File: src/rtl/fifo_mem_sync.sv
// Single-clock FIFO storage array: lane-masked synchronous write, registered read with optional
// second output stage and selectable read-during-write forwarding. Parity via FIFO_MEM_PARITY_EN.
module fifo_mem_sync #(
    parameter int DATA_WIDTH = 8,
    parameter int ADDR_SIZE  = 3,
    parameter int LANE_WIDTH = 8,
    parameter int OUT_REG    = 0,
    parameter int BYPASS     = 1
) (
    input  logic                               clk,
    input  logic                               rst,
    input  logic                               w_en,
    input  logic [ADDR_SIZE-1:0]               w_addr,
    input  logic [DATA_WIDTH/LANE_WIDTH-1:0]   w_be,
    input  logic [DATA_WIDTH-1:0]              data,
    input  logic                               r_en,
    input  logic [ADDR_SIZE-1:0]               r_addr,
    output logic [DATA_WIDTH-1:0]              out,
    output logic                               r_valid
`ifdef FIFO_MEM_PARITY_EN
    ,
    output logic                               parity_err,
    input  logic [DATA_WIDTH/LANE_WIDTH-1:0]   w_par_flip
`endif
);

    localparam int NUM_LANES = DATA_WIDTH / LANE_WIDTH;
    localparam int DEPTH     = 1 << ADDR_SIZE;

    // r_en is a request without backpressure: each accepted request yields exactly one
    // r_valid pulse, and out carries that request's data in the same cycle as the pulse.
    logic [DATA_WIDTH-1:0] mem_q [DEPTH];
    logic [DATA_WIDTH-1:0] rd_word;
    logic                  fwd_hit;
    logic                  s1_valid_d, s1_valid_q;
    logic [DATA_WIDTH-1:0] s1_data_d, s1_data_q;

    assign fwd_hit = w_en && (w_addr == r_addr) && (BYPASS != 0);

    always_comb begin
        rd_word = mem_q[r_addr];
        for (int i = 0; i < NUM_LANES; i++) begin
            if (fwd_hit && w_be[i]) begin
                rd_word[i*LANE_WIDTH +: LANE_WIDTH] = data[i*LANE_WIDTH +: LANE_WIDTH];
            end
        end
    end

    always_comb begin
        s1_valid_d = r_en;
        s1_data_d  = r_en ? rd_word : s1_data_q;
    end

    always_ff @(posedge clk) begin
        if (!rst && w_en) begin
            for (int i = 0; i < NUM_LANES; i++) begin
                if (w_be[i]) begin
                    mem_q[w_addr][i*LANE_WIDTH +: LANE_WIDTH] <= data[i*LANE_WIDTH +: LANE_WIDTH];
                end
            end
        end
    end

    always_ff @(posedge clk) begin
        if (rst) begin
            s1_valid_q <= 1'b0;
            s1_data_q  <= '0;
        end else begin
            s1_valid_q <= s1_valid_d;
            s1_data_q  <= s1_data_d;
        end
    end

`ifdef FIFO_MEM_PARITY_EN
    // Stored bit is lane parity XOR flip, so a flipped lane mismatches on every later read.
    logic [NUM_LANES-1:0] par_q [DEPTH];
    logic [NUM_LANES-1:0] wr_par, rd_par, rd_chk;
    logic                 s1_perr_d, s1_perr_q;

    always_comb begin
        rd_par = par_q[r_addr];
        for (int i = 0; i < NUM_LANES; i++) begin
            wr_par[i] = (^data[i*LANE_WIDTH +: LANE_WIDTH]) ^ w_par_flip[i];
            rd_chk[i] = ^rd_word[i*LANE_WIDTH +: LANE_WIDTH];
            if (fwd_hit && w_be[i]) begin
                rd_par[i] = wr_par[i];
            end
        end
        s1_perr_d = r_en && (rd_chk != rd_par);
    end

    always_ff @(posedge clk) begin
        if (!rst && w_en) begin
            for (int i = 0; i < NUM_LANES; i++) begin
                if (w_be[i]) begin
                    par_q[w_addr][i] <= wr_par[i];
                end
            end
        end
    end

    always_ff @(posedge clk) begin
        if (rst) begin
            s1_perr_q <= 1'b0;
        end else begin
            s1_perr_q <= s1_perr_d;
        end
    end
`endif

    if (OUT_REG != 0) begin : g_out_reg
        logic                  s2_valid_d, s2_valid_q;
        logic [DATA_WIDTH-1:0] s2_data_d, s2_data_q;

        always_comb begin
            s2_valid_d = s1_valid_q;
            s2_data_d  = s1_data_q;
        end

        always_ff @(posedge clk) begin
            if (rst) begin
                s2_valid_q <= 1'b0;
                s2_data_q  <= '0;
            end else begin
                s2_valid_q <= s2_valid_d;
                s2_data_q  <= s2_data_d;
            end
        end

        assign out     = s2_data_q;
        assign r_valid = s2_valid_q;

`ifdef FIFO_MEM_PARITY_EN
        logic s2_perr_d, s2_perr_q;

        always_comb s2_perr_d = s1_perr_q;

        always_ff @(posedge clk) begin
            if (rst) begin
                s2_perr_q <= 1'b0;
            end else begin
                s2_perr_q <= s2_perr_d;
            end
        end

        assign parity_err = s2_perr_q;
`endif
    end else begin : g_no_out_reg
        assign out     = s1_data_q;
        assign r_valid = s1_valid_q;
`ifdef FIFO_MEM_PARITY_EN
        assign parity_err = s1_perr_q;
`endif
    end

endmodule

File: config.mk
export PLATFORM = asap7
export DESIGN_NAME = fifo_mem_sync
export DESIGN_NICKNAME = d
export VERILOG_FILES = /design/src/rtl/fifo_mem_sync.sv
export SDC_FILE = /design/constraint.sdc
export NUM_CORES = 1
export LEC_CHECK = 0
export BUFFER_PORTS_ARGS = -buffer_cell BUFx2_ASAP7_75t_R
export CAP_MARGIN = 20
export CORE_ASPECT_RATIO = 0.75
export CORE_MARGIN = 1
export CORE_UTILIZATION = 38
export CORNER = BC
export DETAILED_ROUTE_END_ITERATION = 8
export HOLD_SLACK_MARGIN = 8.0
export PLACE_DENSITY_LB_ADDON = 0.12
export SLEW_MARGIN = 5
export SYNTH_ARGS = -nofsm -noshare
export SYNTH_HDL_FRONTEND = slang
export SYNTH_SLANG_ARGS = --single-unit
export TNS_END_PERCENT = 20
File: constraint.sdc
# times in ps, capacitances in fF
create_clock -name clk -period 200 [get_ports clk]
set_input_delay 20 -clock clk [delete_from_list [all_inputs] [get_ports clk]]
set_output_delay 20 -clock clk [all_outputs]
set_load 5 [all_outputs]
==> results by group, run 1 <==
Power
  – Leak pwr: 32.8 nW
  – Maximum vdd drop: 5.57 mV
  – Power density over the cells: 27600 mW/mm²

Run status
  – Status: finished, final reports clean

Clock network
  – H-tree Lvls: 3
  – CTS Buf Count: 9
  – CTS tree: done
  – CTS Buffer Depth: 2
  – Clk root buf: BUFx4
  – Clock sink count: 73
  – Latest clock arrival within the worst-skew pair: 47 ps
  – Clk pin slew, worst setup/hold paths: 17 ps
  – Postcts setup bufs: 0

STA
  – Clock Skew: 2.86 ps
  – Tcrit/Tclk final: 0.693
  – WHS: 10.0 ps
  – RSZ-0062 raised after global routing: false
  – Finish-stage setup viols: 0
  – Min Tclk post-route: 139 ps
  – Final hold viol count: 0
  – Fmax: 7220 MHz
  – Fin. max-slew vios: 0
  – Worst-Margin Slew: 65.5 ps
  – Setup TNS Final: 0 ps
  – Rel. slew slack: 0.795

Yosys
  – #FFs+latches synth: 73
  – Avg Cell Area, Syn: 0.127 µm²
  – Most area-hungry cell type in the Yosys netlist: DFFHQNx1
  – Synth Instances: 402
  – Top-area cell type share of the netlist area: 0.417
  – Largest cells by area after synthesis: DFFHQNx1, AO21x1, NAND2x1
  – Sequential area share after synthesis: 0.417
  – Synth unique cells: 24
  – Yosys warnings: 1
  – Asr flop ratio synth: 0
  – Most common cell in the synthesized netlist: DFFHQNx1
  – Synthesized cell area: 51.0 µm²
  – Synth Flop Type: DFFHQNx1
  – Post-synth top cells: DFFHQNx1, AO21x1, NAND2x1
  – Synthesized Nets: 421

Drt
  – DRC: 0
  – WL final: 1060 µm
  – Post-route ant nets: 0
  – 1st-iter DRT viols: 58
  – Routed len/inst: 2.06 µm
  – Pre-Repair DR Iteration Count: 2
  – Vias: 3451
  – Via/cell ratio: 6.74

Final layout
  – Inserted Diodes: 0
  – Fillers: 685
  – Final Net Count: 456
  – Area growth syn-to-layout: 9.98%
  – Fraction of final layout cells sized beyond drive strength 1: 0.277

Place
  – Post-DP HPWL: 746 µm
  – Input/output buffers: 27
  – Routability congestion estimate: 0.554

Global routing
  – Vias in the first global route: 3135
  – Remaining Overflow, GRT: 0
  – Total GRT Usage: 0.0718
  – Largest net degree at the start of global routing: 19
  – Global-route wire length before repair: 1650 µm

Critical path
  – CP max stage cell: AND4x2
  – Crit. End Element: register
  – CP startpoint kind: primary input
  – Required time of the critical path: 244 ps
  – CP most frequent cell: BUFx2
  – Crit path largest cell delay: 34 ps
  – Crit path buffers/inverters: 5
  – Cell family with most CP delay: buffers and inverters
  – R2R Path Start: mem_q[2][2]
  – Critical path class: primary input to register
  – Cell Chain, Critical Path: BUFx2 -> BUFx2 -> BUFx2 -> INVx5 -> AND4x2 -> AND3x1 -> BUFx3 -> NOR2x1 -> AO21x1
  – Cell depth of the worst flop-to-flop path: 5
  – Worst path depth: 9
  – Crit-path max FO: 16
  – FF-to-FF End: out[2]
  – Register-to-Register Setup Slack: 67 ps
  – Worst Path Arrival: 183 ps

Floorplanning
  – Die Area: 185 µm²
  – Die X: 15.4 µm
  – IO Count: 28
  – Row count: 36
  – Core area: 130 µm²
  – Initial Util: 0.393
  – Die height: 12.0 µm

Hold path
  – HP Start: data[3]
  – Hold depth: 3
  – Hold Crit Class: primary input to register
  – Hold Path End: mem_q[4][3]

Run
  – MaxCap Viol Count: 0
## metrics by stage
| step | instances | total power [mW] | instance area, µm² | setup slack (ps) | utilization |
|---|---|---|---|---|---|
| final | 512 | 1.55 | 56.1 | 61.4 | 0.433 |
| after floorplan | 402 | 1.16 | 51.0 | 26.0 | - |
| after CTS | 510 | 1.56 | 56.0 | 59.3 | 0.432 |
| after global placement | 483 | 1.21 | 53.5 | 26.4 | 0.413 |
| after detailed placement | 483 | 1.21 | 53.5 | 24.5 | 0.413 |
| after global routing | 512 | 1.60 | 56.1 | 54.7 | 0.433 |
## area by class of cell
cell class,count,area [µm²],area share
multi-input cells,255,24.8,0.442
flip-flops and latches,73,21.3,0.379
repair buffers,58,4.64,0.0826
well taps,72,2.10,0.0374
inverters,40,1.81,0.0322
clock buffers,12,1.30,0.0231
clock inverters,2,0.175,0.00312
## tightest hold or removal path: cells and delay by family
family,cells,cell delay [ps]
AO/OA/AOI/OAI,1,19
buffers and inverters,2,30
## repair_timing
| item | CTS | global route |
|---|---|---|
| hold buffers | 13 | 2 |
| hold endpoints to repair | 73 | 4 |
| gates resized for setup | 0 | 0 |
## power breakdown
part / leakage, nW / internal (mW) / switching [mW] / total, mW
Sequential: 11.0 / 0.735 / 0.0826 / 0.818
Combinational: 20.6 / 0.212 / 0.166 / 0.379
Clock: 1.13 / 0.160 / 0.191 / 0.351
Total: 32.8 / 1.11 / 0.440 / 1.55
## how the worst max path moves through the flow
stage	startpoint	slack, ps	end
4_1_cts	out[2]	59	out[2]
5_1_grt	out[2]	55	out[2]
6_report	rst	61	mem_q[4][2]
3_5_place_dp	r_addr[2]	25	out[5]
2_1_floorplan	r_addr[2]	26	out[0]
3_3_place_gp	r_addr[2]	26	out[5]
## cell usage in the layout, fill, tap and decap left out
cell type	Yosys	routed
BUFx6f	4	3
AO21x1	58	58
OA211x2	4	4
BUFx12	0	1
AOI221x1	6	6
XNOR2x2	3	3
NOR2x1	43	43
NAND2x1	51	51
AND3x1	23	23
AOI22x1	2	2
AND4x2	2	2
AND2x2	7	7
OR3x1	2	2
AO21x2	2	2
OAI21x1	8	8
BUFx4	0	9
INVx3	0	1
AND5x1	1	1
INVx1	39	39
OA21x2	30	30
AO32x1	12	12
INVx5	1	2
DFFHQNx1	73	73
BUFx2	18	44
BUFx3	11	13
NAND3x2	1	1
## sequential cells by signal, summed over array words and instances, names as in the netlist
name and cells:
out 8, mem_q 64, r_valid 1
## metal layers
metal  wire length (µm)  track usage
M7                    0            0
M2                  527        0.198
M4                   74       0.0246
M3                  428        0.116
M6                    0            0
M5                   24       0.0165
## cells by family after synthesis
family / after synthesis / share of synthesized area
AO/OA/AOI/OAI: 122 / 0.248
XOR/XNOR: 3 / 0.00943
buffers and inverters: 74 / 0.0966
flip-flops: 73 / 0.417
AND/OR/NAND/NOR: 130 / 0.229
(Power assumes the default switching activity.)
==> run 2, diff against run 1 <==
- clock period: 200 -> 130 ps (I/O delays scaled with it)
==> results by group, run 2 (same netlist as run 1, synthesis figures left out) <==
Run status
  – Status: finished, final reports clean

Final layout
  – Final Instance Count excl. Fillers: 552 (+7.8%)
  – Area growth syn-to-layout: 18.8%
  – Inserted Diodes: 0 (unchanged)
  – Finished Core Util: 0.468 (+0.0349)
  – Final Cell Area: 60.6 µm² (+8.1%)
  – Largest Register: mem_q
  – Fraction of final layout cells sized beyond drive strength 1: 0.342 (+0.0644)
  – Most frequent cells in the layout: DFFHQNx1, AO21x1, NAND2x1
  – Final Net Count: 494 (+8.3%)
  – Commonest non-fill, non-tap cell in the layout: DFFHQNx1
  – Largest register FFs: 64 (unchanged)

Clock network
  – H-tree Lvls: 3 (unchanged)
  – Clock sink count: 73 (unchanged)
  – CTS Buffer Depth: 2 (unchanged)
  – CTS tree: done
  – CTS Buf Count: 9 (unchanged)
  – Clk pin slew, worst setup/hold paths: 19 ps (+2 ps)
  – Clk root buf: BUFx4
  – Latest clock arrival within the worst-skew pair: 48 ps (about the same)

Power
  – Clock power frac: 0.261 (+0.034)
  – P_sw: 0.708 mW (+61%)
  – Tot Pwr: 2.57 mW (+66%)
  – Power density over the cells: 42400 mW/mm² (+54%)
  – Switch share: 0.275 (-0.00888)
  – Maximum vdd drop: 9.41 mV (+69%)
  – P_int: 1.86 mW (+68%)
  – Logic pwr share: 0.251 (+0.006)
  – Sequential power share: 0.488 (-0.040)
  – Leak pwr: 36.7 nW (+12%)

Floorplanning
  – Row count: 36 (unchanged)
  – Die X: 15.4 µm (unchanged)
  – Initial Util: 0.393 (unchanged)
  – Core area: 130 µm² (unchanged)
  – Die height: 12.0 µm (unchanged)
  – Die Area: 185 µm² (unchanged)
  – IO Count: 28 (unchanged)

Drt
  – Routed len/inst: 1.95 µm (-5.4%)
  – Pre-Repair DR Iteration Count: 4 (+2)
  – Via/cell ratio: 6.51 (-3.4%)
  – 1st-iter DRT viols: 72 (+24%)
  – DRC: 0 (unchanged)
  – M4 wire len: 90 µm (+22%)
  – WL final: 1080 µm (+2.0%)
  – Routed length on M2: 552 µm (+4.7%)
  – Post-route ant nets: 0 (unchanged)
  – Vias: 3595 (+4.2%)
  – WL M3: 412 µm (-3.7%)

Global routing
  – Vias in the first global route: 3187 (+1.7%)
  – Remaining Overflow, GRT: 0 (unchanged)
  – Largest net degree at the start of global routing: 25 (+6)
  – Global-route wire length before repair: 1660 µm (+1.1%)
  – Total GRT Usage: 0.0733 (+0.00151)

Place
  – Input/output buffers: 27 (unchanged)
  – Routability congestion estimate: 0.542 (-2.2%)
  – Post-DP HPWL: 724 µm (-3.0%)
  – Placed Instances: 504 (+4.3%)
  – Area after DPL: 56.1 µm² (+4.8%)

STA
  – Fmax: 7730 MHz
  – Tcrit/Tclk final: 0.995
  – Setup TNS Final: 0 ps (unchanged)
  – Rel. slew slack: 0.801 (+0.00602)
  – RSZ-0062 raised after global routing: true
  – Worst-Margin Slew: 63.6 ps (-1.93 ps)
  – Min Tclk post-route: 129 ps
  – Clock Skew: 2.84 ps (-0.0216 ps)
  – Final hold viol count: 0 (unchanged)
  – Fin. max-slew vios: 0 (unchanged)
  – Finish-stage setup viols: 0 (unchanged)

Critical path
  – Critical path class: register to register
  – Crit-path max FO: 2 (-14)
  – Worst Path Arrival: 170 ps (-13 ps)
  – CP startpoint kind: register
  – Crit. End Element: register
  – Required time of the critical path: 171 ps (-73 ps)

Hold path
  – Hold Crit Class: primary input to register

Run
  – MaxCap Viol Count: 0 (unchanged)
run 2: cell types whose count changed in the layout (fill, tap and decap cells not counted), sizes merged:
cell  before  now
BUF       70  109
INV       42   43
run 2: path summary, 6_finish.rpt:
check	startpoint	end	slack, ps	cells past startpoint
max reg2reg	mem_q[7][2]	out[2]	0.6	5
min reg2reg	out[3]	out[3]	41	1
min	rst	r_valid	9	5
max	mem_q[7][2]	out[2]	0.6	5
run 2: final cells by class:
class                   instances  area (µm²)
multi-input cells             255        25.0
repair buffers                 96        8.40
well taps                      72        2.10
clock inverters                 3       0.219
inverters                      40        1.81
fillers                       690        69.0
flip-flops and latches         73        21.3
clock buffers                  13        1.78
run 2: per-layer routing:
| layer | track usage | part of all wire | up-vias |
|---|---|---|---|
| M3 | 0.111 | 0.38 | 154 |
| M4 | 0.0248 | 0.084 | 25 |
| M5 | 0.0154 | 0.019 | 0 |
| M1 | - | - | 1477 |
| M2 | 0.213 | 0.51 | 1939 |
| M7 | 0 | 0 | - |
| M6 | 0 | 0 | 0 |
run 2: worst max-delay path, stage by stage, from the launching register on:
cell and delay [ps]:
DFFHQNx1 39, AND2x2 17, AO21x1 19, AOI22x1 12, AND3x1 20, OA21x2 16
run 2: metrics by stage:
stage	hold slack, ps	worst slack, ps
3_3_place_gp	40.8	-23.4
3_5_place_dp	40.9	-23.2
6_report	9.40	0.615
2_1_floorplan	22.0	-27.2
4_1_cts	9.53	0.519
5_1_grt	8.14	-2.60
run 2: power groups by stage:
stage                     registers, mW  clock network, mW  logic (mW)
after floorplan                    1.28                  0       0.517
after global placement             1.29                  0       0.611
after detailed placement           1.28                  0       0.612
after CTS                          1.25              0.681       0.640
after global routing               1.26              0.704       0.677
final                              1.25              0.672       0.645
run 2: timing repair:
action                                 4_1_cts  5_1_grt
pin swaps                                    0        7
setup buffers                                1        2
gates resized for setup                      5        3
hold buffers                                29        0
setup endpoints to repair                    6       15
endpoints found under the hold margin       73        0
==> run 3, diff against run 2 <==
- CORE_UTILIZATION: 38 -> 35
- clock period: 130 -> 150 ps (I/O delays scaled with it)
==> results by group, run 3 (same netlist as run 1, synthesis figures left out) <==
STA
  – Fin. max-slew vios: 0 (unchanged)
  – WHS: 10.2 ps (+0.775 ps)
  – Min Tclk post-route: 136 ps (+6.64 ps)
  – RSZ-0062 raised after global routing: false
  – Final hold viol count: 0 (unchanged)
  – Tcrit/Tclk final: 0.907 (-0.0884)
  – Finish-stage setup viols: 0 (unchanged)
  – Clock Skew: 3.09 ps (+0.249 ps)
  – Rel. slew slack: 0.804 (+0.00263)
  – Worst-Margin Slew: 62.7 ps (-0.841 ps)
  – PnR worst setup slack: 14.0 ps (+13.4 ps)
  – Fmax: 7350 MHz (-4.9%)

Final layout
  – Commonest non-fill, non-tap cell in the layout: DFFHQNx1
  – Fillers: 696 (+0.87%)
  – Final Net Count: 479 (-3.0%)
  – Largest Register: mem_q
  – Final Cell Area: 59.7 µm² (-1.5%)
  – Area growth syn-to-layout: 17.1%
  – Inserted Diodes: 0 (unchanged)
  – Most frequent cells in the layout: DFFHQNx1, AO21x1, BUFx2
  – Multi-input logic area: 25.0 µm² (unchanged)
  – Fraction of final layout cells sized beyond drive strength 1: 0.320 (-0.0212)
  – Final Instance Count excl. Fillers: 541 (-2.0%)
  – Area occupied by registers: 21.3 µm² (unchanged)
  – Largest register FFs: 64 (unchanged)

Floorplanning
  – Core area: 142 µm² (+9.8%)
  – Die height: 12.5 µm (+3.5%)
  – IO Count: 28 (unchanged)
  – Initial Util: 0.358 (-0.0352)
  – Die Area: 199 µm² (+7.3%)
  – Die X: 15.9 µm (+3.6%)
  – Row count: 38 (+5.6%)

Critical path
  – Required time of the critical path: 190 ps (+19 ps)
  – Cell family with most CP delay: compound AO/OA/AOI/OAI gates
  – Cell Chain, Critical Path: AND2x2 -> AO21x1 -> AOI22x1 -> AND3x1 -> OA21x2
  – Crit path largest cell delay: 43 ps (+3 ps)
  – Worst Path Arrival: 176 ps (+5 ps)
  – Crit path buffers/inverters: 0 (unchanged)
  – Setup crit start: mem_q[7][2]
  – Crit. End Element: register
  – Cell depth of the worst flop-to-flop path: 5 (unchanged)
  – Crit-path max FO: 2 (unchanged)
  – Critical path class: register to register
  – R2R Path Start: mem_q[7][2]
  – Register-to-Register Setup Slack: 14 ps (+13 ps)
  – CP max stage cell: DFFHQNx1
  – FF-to-FF End: out[2]
  – CP startpoint kind: register

Hold path
  – Hold depth: 4 (-1)
  – Hold Crit Class: primary input to register
  – HP Start: w_en
  – Hold Path End: mem_q[0][0]

Global routing
  – Total GRT Usage: 0.0679 (-0.00543)
  – Vias in the first global route: 3195 (+0.25%)
  – Largest net degree at the start of global routing: 21 (-16%)
  – Global-route wire length before repair: 1640 µm (-1.3%)
  – Remaining Overflow, GRT: 0 (unchanged)

Place
  – Placed Instances: 497 (-1.4%)
  – Pre-CTS setup slack: -9.23 ps (+14.0 ps)
  – Input/output buffers: 27 (unchanged)
  – Area after DPL: 55.2 µm² (-1.7%)
  – Post-DP HPWL: 715 µm (-1.2%)
  – Routability congestion estimate: 0.511 (-5.7%)

Clock network
  – Clock sink count: 73 (unchanged)
  – CTS Buffer Depth: 2 (unchanged)
  – Latest clock arrival within the worst-skew pair: 48 ps (about the same)
  – CTS tree: done
  – Clk pin slew, worst setup/hold paths: 20 ps (about the same)
  – Clk root buf: BUFx4
  – H-tree Lvls: 3 (unchanged)
  – CTS Buf Count: 9 (unchanged)

Drt
  – WL final: 1050 µm (-2.2%)
  – Pre-Repair DR Iteration Count: 3 (-1)
  – WL M3: 390 µm (-5.3%)
  – Post-route ant nets: 0 (unchanged)
  – Routed length on M2: 554 µm (+0.36%)
  – 1st-iter DRT viols: 68 (-5.6%)
  – M4 wire len: 91 µm (+1.1%)
  – DRC: 0 (unchanged)
  – Routed len/inst: 1.94 µm (-0.24%)
  – Via/cell ratio: 6.55 (+0.53%)
  – Vias: 3542 (-1.5%)

Power
  – Leak pwr: 36.0 nW (-2.1%)
  – Clock power frac: 0.306 (+0.045)
  – Switch share: 0.262 (-0.0136)
  – P_int: 1.71 mW (-8.1%)
  – Logic pwr share: 0.225 (-0.026)
  – P_sw: 0.607 mW (-14%)
  – Sequential power share: 0.469 (-0.019)
  – Maximum vdd drop: 8.26 mV (-12%)
  – Power density over the cells: 38800 mW/mm² (-8.4%)

Run status
  – Status: finished, final reports clean

Run
  – MaxCap Viol Count: 0 (unchanged)
## run 3: changes by cell type in the layout (fill, tap and decap cells not counted)
cell,delta
BUFx24,+1
INVx3,-2
BUFx3,-20
BUFx6f,-2
BUFx2,+7
BUFx12,+1
## run 3: worst min-delay path, stage by stage
cell    delay [ps]
BUFx2           13
AND4x2          16
AND3x1          13
AO21x1          12
## run 3: power groups by stage
stage | clock network, mW | logic, mW | registers (mW)
detailed placement | 0 | 0.502 | 1.11
finish | 0.710 | 0.523 | 1.09
CTS | 0.718 | 0.523 | 1.09
floorplan | 0 | 0.448 | 1.11
global route | 0.736 | 0.550 | 1.10
global placement | 0 | 0.502 | 1.11
## run 3: metrics by stage
stage                util  setup TNS, ps  power [mW]
floorplan               -          -65.2        1.55
global placement    0.387           -150        1.62
detailed placement  0.387           -167        1.62
CTS                 0.420              0        2.33
global route        0.420              0        2.38
finish              0.420              0        2.32
## run 3: worst max-delay path by stage
stage               slack (ps)     endpoint  depth (start not counted)
floorplan                   -9  mem_q[5][5]                          9
global placement            -8       out[2]                          7
detailed placement          -9       out[4]                          7
CTS                         15       out[2]                          5
global route                11       out[2]                          5
finish                      14       out[2]                          5
## run 3: repair_timing
item,4_1_cts,5_1_grt
endpoints found under the hold margin,73,0
resized for setup,0,0
setup buffers,0,0
hold buffers,28,0
## run 3: area by class of cell
class	count	share of cell area
Tap cell	76	0.0371
Sequential cell	73	0.356
Multi-Input combinational cell	255	0.419
Clock buffer	15	0.0410
Inverter	40	0.0303
Timing Repair Buffer	81	0.115
Clock inverter	1	0.00122
## run 3: metal layers
layer | share of wire | GRT usage | vias up
M2 | 0.53 | 0.196 | 1905
M4 | 0.087 | 0.0263 | 23
M1 | - | - | 1447
M3 | 0.37 | 0.103 | 167
M5 | 0.014 | 0.0106 | 0
M6 | 0 | 0 | 0
M7 | 0 | 0 | -
